<file path="config.mk">
export PLATFORM = asap7
export DESIGN_NAME = sevenseg_scan_driver
export DESIGN_NICKNAME = d
export VERILOG_FILES = /design/src/rtl/sevenseg_scan_driver.sv
export SDC_FILE = /design/constraint.sdc
export NUM_CORES = 1
export LEC_CHECK = 0
export CELL_PAD_IN_SITES_DETAIL_PLACEMENT = 1
export CELL_PAD_IN_SITES_GLOBAL_PLACEMENT = 2
export CORE_MARGIN = 1.2
export CORE_UTILIZATION = 46
export CORNER = WC
export CTS_CLUSTER_SIZE = 16
export DETAILED_ROUTE_END_ITERATION = 8
export DONT_BUFFER_PORTS = 1
export HOLD_SLACK_MARGIN = 6.0
export PLACE_DENSITY = 0.95
export SYNTH_ARGS = -nofsm -noshare
export SYNTH_HDL_FRONTEND = slang
export SYNTH_SLANG_ARGS = --single-unit
</file>
<file path="constraint.sdc">
# times in ps, capacitances in fF
create_clock -name clk -period 1327 [get_ports clk]
set_input_delay 132.7 -clock clk [delete_from_list [all_inputs] [get_ports clk]]
set_output_delay 132.7 -clock clk [all_outputs]
set_load 0.5 [all_outputs]
</file>
<file path="src/rtl/sevenseg_scan_driver.sv">
// -----------------------------------------------------------------------------
// sevenseg_scan_driver
//
// Time-multiplexed multi-digit BCD seven-segment driver. A shadow buffer holds
// NUM_DIGITS BCD codes plus per-digit decimal points. The digits are scanned
// one at a time onto a shared segment bus. Each digit slot lasts REFRESH_DIV
// clocks. The first clock of every slot is a blank guard cycle so that the old
// segment pattern never ghosts onto the next anode. Optional leading-zero
// blanking is supported, and codes above 9 are shown as a dash and flagged on
// err.
//
// Ports:
//   clk        system clock, rising-edge active
//   reset      asynchronous, active-high reset
//   digits_in  BCD codes, digit k = digits_in[4k+3:4k], digit 0 least significant
//   load       captures digits_in / dp_in into the shadow buffer on a clk edge
//   blank_lz   enables leading-zero blanking (sampled every cycle)
//   dp_in      decimal point request per digit, active-high
//   Seg        segments a..g (Seg[0] = a), active-low, registered
//   dp         decimal point, active-low, registered
//   an         digit enables, active-low, registered
//   err        high while the displayed digit holds a code > 9, registered
// -----------------------------------------------------------------------------
module sevenseg_scan_driver #(
    parameter int NUM_DIGITS  = 4,
    parameter int REFRESH_DIV = 50000,
    parameter int IDX_W       = 3
) (
    input  logic                    clk,
    input  logic                    reset,
    input  logic [4*NUM_DIGITS-1:0] digits_in,
    input  logic                    load,
    input  logic                    blank_lz,
    input  logic [NUM_DIGITS-1:0]   dp_in,
    output logic [0:6]              Seg,
    output logic                    dp,
    output logic [NUM_DIGITS-1:0]   an,
    output logic                    err
);

    localparam int CNT_W = (REFRESH_DIV > 1) ? $clog2(REFRESH_DIV) : 1;
    localparam logic [CNT_W-1:0] CNT_LAST = CNT_W'(REFRESH_DIV - 1);
    localparam logic [IDX_W-1:0] IDX_LAST = IDX_W'(NUM_DIGITS - 1);

    logic [CNT_W-1:0]        cnt;
    logic [IDX_W-1:0]        idx;
    logic [4*NUM_DIGITS-1:0] shadow_digits;
    logic [NUM_DIGITS-1:0]   shadow_dp;
    logic                    blank_q;

    logic [3:0]              cur_digit;
    logic                    cur_dp;
    logic                    cur_blank;
    logic                    all_zero;
    logic                    lit;
    logic [NUM_DIGITS-1:0]   an_sel;
    logic [0:6]              seg_next;
    logic                    dp_next;
    logic [NUM_DIGITS-1:0]   an_next;
    logic                    err_next;

    // BCD to active-low a..g; anything above 9 renders as a dash (g only).
    function automatic logic [0:6] decode_bcd(input logic [3:0] code);
        logic [0:6] pattern;
        case (code)
            4'd0:    pattern = 7'b0000001;
            4'd1:    pattern = 7'b1001111;
            4'd2:    pattern = 7'b0010010;
            4'd3:    pattern = 7'b0000110;
            4'd4:    pattern = 7'b1001100;
            4'd5:    pattern = 7'b0100100;
            4'd6:    pattern = 7'b0100000;
            4'd7:    pattern = 7'b0001111;
            4'd8:    pattern = 7'b0000000;
            4'd9:    pattern = 7'b0000100;
            default: pattern = 7'b1111110;
        endcase
        return pattern;
    endfunction

    // Select the digit under the scan index and decide whether it is blanked.
    // Walking from the most significant digit down, all_zero stays true only
    // while every digit at or above k is zero. Any nonzero code, including an
    // invalid one, therefore ends blanking for itself and all digits below.
    always_comb begin
        // NOTE: every combinational output gets a default first so no path
        // leaves a value held, which would infer a latch.
        cur_digit = 4'd0;
        cur_dp    = 1'b0;
        cur_blank = 1'b0;
        all_zero  = 1'b1;
        an_sel    = '1;
        for (int k = NUM_DIGITS - 1; k >= 0; k--) begin
            all_zero = all_zero && (shadow_digits[4*k +: 4] == 4'd0);
            if (idx == IDX_W'(k)) begin
                cur_digit = shadow_digits[4*k +: 4];
                cur_dp    = shadow_dp[k];
                cur_blank = (k > 0) && blank_q && all_zero;
                an_sel[k] = 1'b0;
            end
        end

        // cnt == 0 is the guard cycle: everything dark.
        lit      = (cnt != '0) && !cur_blank;
        seg_next = lit ? decode_bcd(cur_digit) : 7'b1111111;
        dp_next  = lit ? ~cur_dp : 1'b1;
        an_next  = lit ? an_sel : '1;
        err_next = lit && (cur_digit > 4'd9);
    end

    // NOTE: all state, including the shadow buffer, is updated with
    // non-blocking assignments, so every register samples pre-edge values.
    always_ff @(posedge clk or posedge reset) begin
        if (reset) begin
            cnt           <= '0;
            idx           <= '0;
            // NOTE: the shadow buffer is explicitly cleared on reset, so a
            // display restarted after reset shows zeros until the next load.
            shadow_digits <= '0;
            shadow_dp     <= '0;
            blank_q       <= 1'b0;
            Seg           <= 7'b1111111;
            dp            <= 1'b1;
            an            <= '1;
            err           <= 1'b0;
        end else begin
            if (cnt == CNT_LAST) begin
                cnt <= '0;
                idx <= (idx == IDX_LAST) ? '0 : idx + 1'b1;
            end else begin
                cnt <= cnt + 1'b1;
            end

            if (load) begin
                shadow_digits <= digits_in;
                shadow_dp     <= dp_in;
            end
            blank_q <= blank_lz;

            Seg <= seg_next;
            dp  <= dp_next;
            an  <= an_next;
            err <= err_next;
        end
    end

endmodule

</file>
==> impl_metrics.py, run 1 <==
metrics = {
    "detailed_routing": {
        "detail_route.vias_per_cell": 6.17,
        "dr_total_vias": 2257,
        "post-route-drc-count": 0,
        "routed_wl_um": 628,
        "route.detailed.wl_per_inst_um": 1.72,
        "antenna_violating_nets_remaining": 0,
        "drt-pass1-iter-count": 3,
        "drt-initial-drc-count": 87,
    },
    "power_and_ir_drop": {
        "worst_ir_drop_vdd_mv": 0.397,
        "power.density_cell_area_mw_per_mm2": 1390,
        "power.leakage_nw": 382,
    },
    "setup_path": {
        "start_kind": "register",
        "worst_path_dominant_cell_family": "flip-flops",
        "critical_path_class": "register to register",
        "worst_path_largest_cell_delay_ps": 179,
        "cp.buffers_inverters": 1,
        "crit_path_cell_trace": "INVx1 -> OA211x2 -> OA21x2 -> XNOR2x2 -> AND2x2 -> OR4x1",
        "critPathRequiredTime_ps": 1412,
        "worstRegToRegCells": 6,
        "worst-path-stages": 6,
        "crit_slowest_cell": "DFFASRHQNx1_ASAP7_75t_R",
        "critical_path_peak_fanout": 16,
        "cp-end-kind": "register",
        "r2r_setup_slack_ps": 776,
        "arrival_ps": 636,
    },
    "yosys": {
        "syn_avg_cell_area_um2": 0.153,
        "async_flop_share_pct": 100,
        "synthDistinctLibCells": 27,
        "seq_area_frac_synth_pct": 52.7,
        "synth_cells": 250,
        "netlist_area_um2": 38.1,
        "synth_area_leader_cell": "DFFASRHQNx1_ASAP7_75t_R",
        "main_flop_type_after_synthesis": "DFFASRHQNx1_ASAP7_75t_R",
        "yosys_register_bits": 53,
        "yosys.cell_count.top_type": "DFFASRHQNx1_ASAP7_75t_R",
        "synth.yosys.warnings": 1,
        "ys_top_cells_by_count": "DFFASRHQNx1_ASAP7_75t_R, INVx1_ASAP7_75t_R, NAND2x1_ASAP7_75t_R",
        "yosysTopAreaCellShare_pct": 52.7,
        "synthTopCellsByArea": "DFFASRHQNx1_ASAP7_75t_R, OA21x2_ASAP7_75t_R, NAND2x1_ASAP7_75t_R, INVx1_ASAP7_75t_R, XOR2x2_ASAP7_75t_R",
    },
    "worst_hold_path": {
        "min_path_type": "input port to async pin",
    },
    "floorplan": {
        "core_um2": 80.4,
        "floorplan.die.height_um": 11.5,
        "floorplan.initialDensity_pct": 47.5,
        "number_of_cell_rows": 33,
        "die-width_um": 11.5,
        "fp.dieArea_um2": 132,
        "ios": 37,
    },
    "clocking": {
        "cts_tree": "done",
        "root_buffer": "BUFx2_ASAP7_75t_R",
        "tritoncts.num_buffers": 5,
        "cts-root-to-sink-buffers": 2,
        "worst_setup_hold_path_clk_slew_ps": 79,
        "worst_skew_pair.late_latency_ps": 89,
        "htreeDepth": 2,
        "cts.repair.resized": 0,
        "clkSinkCount": 53,
    },
    "job": {
        "maxCapViolCount": 0,
    },
    "final_layout": {
        "num-nets-final": 323,
        "design_area_um2": 42.6,
        "insertedDiodeCount": 0,
        "drive_gt1_share_pct": 27.0,
        "area_overhead_of_the_layout_relative_to_synthesis_pct": 11.7,
    },
    "global_route": {
        "pin_count_of_the_biggest_net_entering_global_routing": 39,
        "globalRouteOverflowTotal": 0,
        "grt.total_usage_pct": 5.97,
        "first_global_vias": 2245,
        "grt_pass1_wl_mm": 1.07,
    },
    "timing": {
        "finalCritPeriodShare_pct": 41.5,
        "rsz0062_at_grt": "false",
        "worst_slew_margin_rel_pct": 25.5,
        "final.setup_skew_ps": 12.6,
        "report.final.hold_viol_count": 0,
        "worst-slew-pin-transition_ps": 238,
        "final_critical_delay_including_setup_and_external_delays_ps": 551,
        "max_clock_freq_mhz": 1820,
        "finalSetupTns_ps": 0,
        "slew_viol_final": 0,
        "report.final.setup_viol": 0,
    },
    "place": {
        "numPortBuffers": 0,
        "hpwlAfterDp_um": 478,
        "gp_routability_congestion": 0.578,
        "place_area_um2": 41.6,
    },
    "run_status": {
        "run_status": "finished, final reports clean",
    },
}
state kept, by name (all words and copies together) (netlist names):
name and count:
cnt 16, shadow_digits 16, Seg 7, an 4, shadow_dp 4, idx 3, blank_q 1, dp 1
err 1
cell families after synthesis:
| group | synth area share (%) |
|---|---|
| AOI/OAI and AO/OA | 14.6 |
| xor gates and xnor gates | 5.50 |
| buffers and inverters | 5.85 |
| DFF | 52.7 |
| other | 0.115 |
| and+or+nand+nor | 21.3 |
through the flow:
stage / cells / hold WS (ps) / total power, mW / setup slack (ps) / utilization, %
6_report: 366 / 25.8 / 0.0591 / 776 / 53.0
2_1_floorplan: 302 / 89.3 / 0.0409 / 806 / -
4_1_cts: 366 / 25.1 / 0.0596 / 776 / 53.0
3_5_place_dp: 357 / 96.8 / 0.0417 / 785 / 51.8
3_3_place_gp: 357 / 93.4 / 0.0416 / 792 / 51.8
5_1_grt: 366 / 22.9 / 0.0614 / 752 / 53.0
area by class of cell:
cell class	count	area, µm²
flip-flops and latches	53	20.1
well taps	66	1.92
clock inverters	2	0.394
clock buffers	6	0.569
tie cells	53	2.32
multi-input cells	153	15.8
inverters	31	1.40
repair buffers	2	0.146
fillers	536	37.7
power breakdown:
| part | leakage (nW) | internal (mW) | total, mW | switching (mW) |
|---|---|---|---|---|
| clock | 11.9 | 0.00637 | 0.0184 | 0.0120 |
| combinational | 243 | 0.00415 | 0.00916 | 0.00477 |
| sequential | 127 | 0.0300 | 0.0316 | 0.00141 |
layout by cell type, fill, tap and decap left out, types with 4 or more instances in the layout:
| cell | n |
|---|---|
| AND2x2_ASAP7_75t_R | 14 |
| AND3x1_ASAP7_75t_R | 7 |
| AND4x1_ASAP7_75t_R | 5 |
| AO21x1_ASAP7_75t_R | 11 |
| BUFx2_ASAP7_75t_R | 7 |
| DFFASRHQNx1_ASAP7_75t_R | 53 |
| INVx1_ASAP7_75t_R | 29 |
| NAND2x1_ASAP7_75t_R | 27 |
| NOR2x1_ASAP7_75t_R | 6 |
| OA211x2_ASAP7_75t_R | 6 |
| OA21x2_ASAP7_75t_R | 26 |
| OAI21x1_ASAP7_75t_R | 6 |
| OR2x2_ASAP7_75t_R | 6 |
| OR3x1_ASAP7_75t_R | 6 |
| OR4x1_ASAP7_75t_R | 7 |
| TIEHIx1_ASAP7_75t_R | 53 |
| XNOR2x2_ASAP7_75t_R | 4 |
| XOR2x2_ASAP7_75t_R | 8 |
repair_timing:
item / in CTS / in global routing
hold buffers: 1 / 0
hold endpoints to repair: 1 / 0
setup buffers: 0 / 0
per-layer routing:
| metal | global-route usage (%) | routed length (µm) | up-vias |
|---|---|---|---|
| M7 | 0 | 0 | - |
| M6 | 0 | 0 | 0 |
| M5 | 1.54 | 18 | 0 |
| M4 | 2.14 | 40 | 21 |
| M3 | 12.3 | 323 | 87 |
| M2 | 13.2 | 247 | 1280 |
| M1 | - | - | 869 |
final timing paths:
check	end	from
setup / recovery	Seg[3]	idx[0]
hold / removal	shadow_digits[13]	reset
setup reg to reg	Seg[3]	idx[0]
hold reg to reg	cnt[13]	cnt[13]
max in group asynchronous	an[3]	reset
min in group clk	blank_q	blank_lz
Note: power is estimated with default switching activity, not from simulation.
==> run 2, diff against run 1 <==
CORE_UTILIZATION = 43   (was 46)
PLACE_DENSITY = 0.91   (was 0.95)
clock period = 540 ps   (was 1327 ps; I/O delays follow)
==> run 2 against run 1 <==
  * Clock power grew to 2.6 times the previous value
  * Wire length is 11% higher
  * Core utilization is 1.7 points higher
  * Count of clock-buffer cells in the layout is 1 higher
  * Critical endpoint is now cnt[13]
  * Largest cell class unchanged
  * Highest routed layer unchanged
==> impl_metrics.py, run 2 (same netlist as run 1, synthesis figures left out) <==
metrics = {
    "clocking": {
        "ctsHoldBuffers": 46,
        "worst_setup_hold_path_clk_slew_ps": 72,
        "cts_tree": "done",
        "root_buffer": "BUFx2_ASAP7_75t_R",
        "htreeDepth": 2,
        "cts.repair.resized": 0,
        "postCtsSetupBuffers": 0,
        "clkSinkCount": 53,
        "cts-root-to-sink-buffers": 2,
        "worst_skew_pair.late_latency_ps": 87,
        "tritoncts.num_buffers": 5,
    },
    "power_and_ir_drop": {
        "share_seq_of_total_power_pct": 49.9,
        "power.leakage_nw": 447,
        "net_switching_component_of_the_power_mw": 0.0452,
        "power.clock.fraction_pct": 31.3,
        "worst_ir_drop_vdd_mv": 1.19,
        "cell_internal_power_mw": 0.109,
        "finalPower_mw": 0.155,
        "combinational_power_share_pct": 18.8,
        "sw_frac_of_total_pct": 29.2,
        "power.density_cell_area_mw_per_mm2": 3300,
    },
    "timing": {
        "max_clock_freq_mhz": 1970,
        "final_critical_delay_including_setup_and_external_delays_ps": 508,
        "hold_ws_ps": 12.8,
        "finalCritPeriodShare_pct": 94.1,
        "rsz0062_at_grt": "false",
        "worst_slew_margin_rel_pct": 18.7,
        "finalSetupTns_ps": 0,
        "report.final.hold_viol_count": 0,
        "final.setup_skew_ps": 11.4,
        "worst-slew-pin-transition_ps": 260,
        "slew_viol_final": 0,
        "report.final.setup_viol": 0,
    },
    "run_status": {
        "run_status": "finished, final reports clean",
    },
    "floorplan": {
        "core_um2": 85.8,
        "die-width_um": 11.8,
        "ios": 37,
        "floorplan.die.height_um": 11.8,
        "floorplan.initialDensity_pct": 44.5,
        "number_of_cell_rows": 34,
        "fp.dieArea_um2": 140,
    },
    "detailed_routing": {
        "route.detailed.wl_per_inst_um": 1.64,
        "dr_total_vias": 2486,
        "drt-pass1-iter-count": 3,
        "drt-initial-drc-count": 41,
        "antenna_violating_nets_remaining": 0,
        "post-route-drc-count": 0,
        "detail_route.vias_per_cell": 5.82,
        "routed_wl_um": 699,
    },
    "setup_path": {
        "regToRegStartpoint": "cnt[3]",
        "r2r_setup_slack_ps": 32,
        "arrival_ps": 572,
        "cp-end-kind": "register",
        "critPathRequiredTime_ps": 604,
        "setup.worst_path.end": "cnt[13]",
        "critical_path_class": "register to register",
        "start_kind": "register",
        "reg2reg_to": "cnt[13]",
        "critical_path_peak_fanout": 5,
        "crit_path_start": "cnt[3]",
        "worstRegToRegCells": 6,
    },
    "global_route": {
        "grt.total_usage_pct": 6.29,
        "grt_pass1_wl_mm": 1.15,
        "pin_count_of_the_biggest_net_entering_global_routing": 54,
        "first_global_vias": 2430,
        "globalRouteOverflowTotal": 0,
    },
    "final_layout": {
        "area_overhead_of_the_layout_relative_to_synthesis_pct": 23.1,
        "multi_input_area_um2": 15.8,
        "insertedDiodeCount": 0,
        "drive_gt1_share_pct": 39.0,
        "biggestRegsByFlops": "cnt x16, shadow_digits x16, Seg x7",
        "most_frequent_cells_in_the_layout": "BUFx2_ASAP7_75t_R, DFFASRHQNx1_ASAP7_75t_R, TIEHIx1_ASAP7_75t_R",
        "register_area_um2": 20.1,
        "most_frequent_standard_cell_in_the_layout_excluding_fill_and_tap_cells": "BUFx2_ASAP7_75t_R",
        "fillers": 608,
        "num-nets-final": 382,
    },
    "worst_hold_path": {
        "min_path_type": "input port to register",
    },
    "job": {
        "maxCapViolCount": 0,
    },
    "place": {
        "gp_routability_congestion": 0.525,
        "hpwlAfterDp_um": 479,
        "numPortBuffers": 0,
    },
}
## run 2: changes by cell type in the layout (fill, tap and decap cells not counted), sizes merged
cell	change
CKINVDC	-1
BUF	+60
## run 2: critical path: stages, from the launching register on
cell and delay [ps]:
DFFASRHQNx1_ASAP7_75t_R 119, OR4x2_ASAP7_75t_R 78, OR5x2_ASAP7_75t_R 100, OR3x2_ASAP7_75t_R 72, OR3x1_ASAP7_75t_R 59, OR2x2_ASAP7_75t_R 43
XOR2x1_ASAP7_75t_R 17
## run 2: worst min path at each step
stage	slack [ps]	startpoint	cells past startpoint	end
floorplan	35	blank_lz	0	blank_q
global placement	35	blank_lz	0	blank_q
detailed placement	35	blank_lz	0	blank_q
CTS	6	digits_in[11]	3	shadow_digits[11]
global route	6	digits_in[15]	3	shadow_digits[15]
finish	13	digits_in[10]	3	shadow_digits[10]
## run 2: layout make-up
type	instances	share of cell area [%]
Clock buffer	7	1.65
Clock inverter	1	0.186
Inverter	31	2.98
Multi-Input combinational cell	153	33.6
Sequential cell	53	42.8
Tap cell	68	4.22
Tie cell	53	4.94
Timing Repair Buffer	61	9.63
## run 2: metrics by stage
step                      worst slack, ps  util, %  std cells  area, µm²
final                                31.9     54.7        427       46.9
after global routing                 14.4     54.7        427       46.9
after CTS                            32.4     54.0        418       46.3
after detailed placement             35.9     49.1        364       42.1
after global placement               43.3     49.1        364       42.1
after floorplan                      18.5        -        302       40.4
## run 2: power by group through the flow
stage	clock network, mW	logic, mW	registers, mW
2_1_floorplan	0	0.0208	0.0792
3_3_place_gp	0	0.0219	0.0796
3_5_place_dp	0	0.0222	0.0798
4_1_cts	0.0501	0.0280	0.0776
5_1_grt	0.0522	0.0311	0.0779
6_report	0.0485	0.0292	0.0775
## run 2: per-layer routing
metal	global-route usage (%)	routed length [µm]
M2	13.5	270
M3	13.4	370
M4	2.26	41
M5	1.40	16
M6	0	0
M7	0	0
==> run 3, diff against run 2 <==
clock period = 490 ps   (was 540 ps; I/O delays follow)
==> run 3 against run 2 <==
  * Sequential share of layout area fell by 0.73 points
  * Sequential power increased by 10%
  * Critical endpoint is now Seg[6]
  * Final cell count increased by 3.3%
  * Cell area up 1.7%
  * Largest power group unchanged
  * Clock power shrank 6.4%
  * Core utilization grew 0.95 points
  * Setup slack got worse by 19 ps
  * Critical path depth shrank 1
==> impl_metrics.py, run 3 (same netlist as run 1, synthesis figures left out) <==
metrics = {
    "place": {
        "gp_routability_congestion": 0.535,
        "numPortBuffers": 0,
        "place_area_um2": 42.4,
        "placed_cells": 369,
        "hpwlAfterDp_um": 489,
    },
    "floorplan": {
        "die-width_um": 11.8,
        "floorplan.die.height_um": 11.8,
        "fp.dieArea_um2": 140,
        "floorplan.initialDensity_pct": 44.5,
        "core_um2": 85.8,
        "number_of_cell_rows": 34,
        "ios": 37,
    },
    "final_layout": {
        "most_frequent_cells_in_the_layout": "BUFx2_ASAP7_75t_R, DFFASRHQNx1_ASAP7_75t_R, TIEHIx1_ASAP7_75t_R",
        "most_frequent_standard_cell_in_the_layout_excluding_fill_and_tap_cells": "BUFx2_ASAP7_75t_R",
        "num-nets-final": 397,
        "drive_gt1_share_pct": 41.6,
        "insertedDiodeCount": 0,
        "area_overhead_of_the_layout_relative_to_synthesis_pct": 25.2,
        "biggestRegsByFlops": "cnt x16, shadow_digits x16, Seg x7",
        "final_instance_count_excl_fillers": 441,
        "design_area_um2": 47.8,
    },
    "setup_path": {
        "critPathRequiredTime_ps": 547,
        "r2r_setup_slack_ps": 13,
        "critical_path_class": "register to register",
        "setup.worst_path.end": "Seg[6]",
        "regToRegStartpoint": "cnt[5]",
        "worstRegToRegCells": 5,
        "reg2reg_to": "Seg[6]",
        "critical_path_peak_fanout": 12,
        "arrival_ps": 534,
        "cp-end-kind": "register",
        "start_kind": "register",
        "crit_path_start": "cnt[5]",
    },
    "clocking": {
        "clkSinkCount": 53,
        "worst_setup_hold_path_clk_slew_ps": 69,
        "cts-root-to-sink-buffers": 2,
        "worst_skew_pair.late_latency_ps": 86,
        "tritoncts.num_buffers": 5,
        "cts_tree": "done",
        "htreeDepth": 2,
        "root_buffer": "BUFx2_ASAP7_75t_R",
    },
    "power_and_ir_drop": {
        "power.density_cell_area_mw_per_mm2": 3440,
        "worst_ir_drop_vdd_mv": 1.27,
        "power.leakage_nw": 459,
    },
    "timing": {
        "finalCritPeriodShare_pct": 97.4,
        "max_clock_freq_mhz": 2100,
        "final_critical_delay_including_setup_and_external_delays_ps": 477,
        "rsz0062_at_grt": "false",
        "worst_slew_margin_rel_pct": 19.2,
        "final.setup_skew_ps": 12.2,
        "report.final.setup_viol": 0,
        "finalSetupTns_ps": 0,
        "slew_viol_final": 0,
        "worst-slew-pin-transition_ps": 258,
        "report.final.hold_viol_count": 0,
    },
    "run_status": {
        "run_status": "finished, final reports clean",
    },
    "detailed_routing": {
        "antenna_violating_nets_remaining": 0,
        "route.detailed.wl_per_inst_um": 1.69,
        "routed_wl_um": 746,
        "dr_total_vias": 2564,
        "drt-initial-drc-count": 50,
        "drt-pass1-iter-count": 3,
        "detail_route.vias_per_cell": 5.81,
        "post-route-drc-count": 0,
    },
    "global_route": {
        "pin_count_of_the_biggest_net_entering_global_routing": 54,
        "grt_pass1_wl_mm": 1.17,
        "grt.total_usage_pct": 6.47,
        "first_global_vias": 2505,
        "globalRouteOverflowTotal": 0,
    },
    "job": {
        "maxCapViolCount": 0,
    },
    "worst_hold_path": {
        "min_path_type": "input port to register",
    },
}
[run 3: cell types whose count changed in the layout (fill, tap and decap cells not counted)]
cell                delta
AO22x1_ASAP7_75t_R     -1
AO22x2_ASAP7_75t_R     +1
BUFx10_ASAP7_75t_R     -1
BUFx2_ASAP7_75t_R     +16
BUFx6f_ASAP7_75t_R     -1
INVx3_ASAP7_75t_R      +1
INVx4_ASAP7_75t_R      -1
[run 3: worst min path at each step]
stage | start | endpoint | slack (ps) | depth (start not counted)
floorplan | blank_lz | blank_q | 30 | 0
global placement | blank_lz | blank_q | 30 | 0
detailed placement | blank_lz | blank_q | 30 | 0
CTS | digits_in[1] | shadow_digits[1] | 7 | 3
global route | digits_in[15] | shadow_digits[15] | 6 | 3
finish | digits_in[15] | shadow_digits[15] | 13 | 3
[run 3: worst max-delay path: stages, from the launching register on]
cell and delay, ps:
DFFASRHQNx1_ASAP7_75t_R 124, AND4x1_ASAP7_75t_R 56, AND4x1_ASAP7_75t_R 53, AND5x1_ASAP7_75t_R 71, AO21x1_ASAP7_75t_R 85, OR2x2_ASAP7_75t_R 60
[run 3: routing by layer]
metal | wire length, µm | vias up | share of wire (%) | GRT usage (%)
M1 | - | 1016 | - | -
M2 | 260 | 1446 | 35 | 13.0
M3 | 422 | 85 | 57 | 14.8
M4 | 44 | 17 | 5.9 | 2.23
M5 | 18 | 0 | 2.4 | 1.29
M6 | 0 | 0 | 0 | 0
M7 | 0 | - | 0 | 0
[run 3: repair_timing]
action | 4_1_cts | 5_1_grt
hold endpoints to repair | 62 | 17
hold buffers | 47 | 17
setup endpoints to repair | 0 | 3
setup buffers | 0 | 1
gates resized for setup | 0 | 1
[run 3: metrics by stage]
| stage | total power [mW] | setup WS (ps) | hold WS [ps] | utilization (%) |
|---|---|---|---|---|
| after floorplan | 0.110 | -30.9 | 30.1 | - |
| after global placement | 0.112 | 22.2 | 30.2 | 49.4 |
| after detailed placement | 0.112 | 13.4 | 30.2 | 49.4 |
| after CTS | 0.163 | 4.27 | 6.60 | 54.1 |
| after global routing | 0.170 | 2.95 | 6.42 | 55.7 |
| final | 0.164 | 12.9 | 13.0 | 55.7 |
[run 3: layout make-up]
type | count | area, µm²
Fill cell | 605 | 38.0
Sequential cell | 53 | 20.1
Multi-Input combinational cell | 153 | 15.8
Timing Repair Buffer | 76 | 5.54
Tie cell | 53 | 2.32
Tap cell | 68 | 1.98
Inverter | 31 | 1.40
Clock buffer | 6 | 0.569
Clock inverter | 1 | 0.0729
[run 3: power by group]
part           internal [mW]  total, mW  switching (mW)
logic                 0.0174     0.0335          0.0158
registers             0.0814     0.0854         0.00390
clock network         0.0157     0.0454          0.0297
total                  0.115      0.164          0.0493
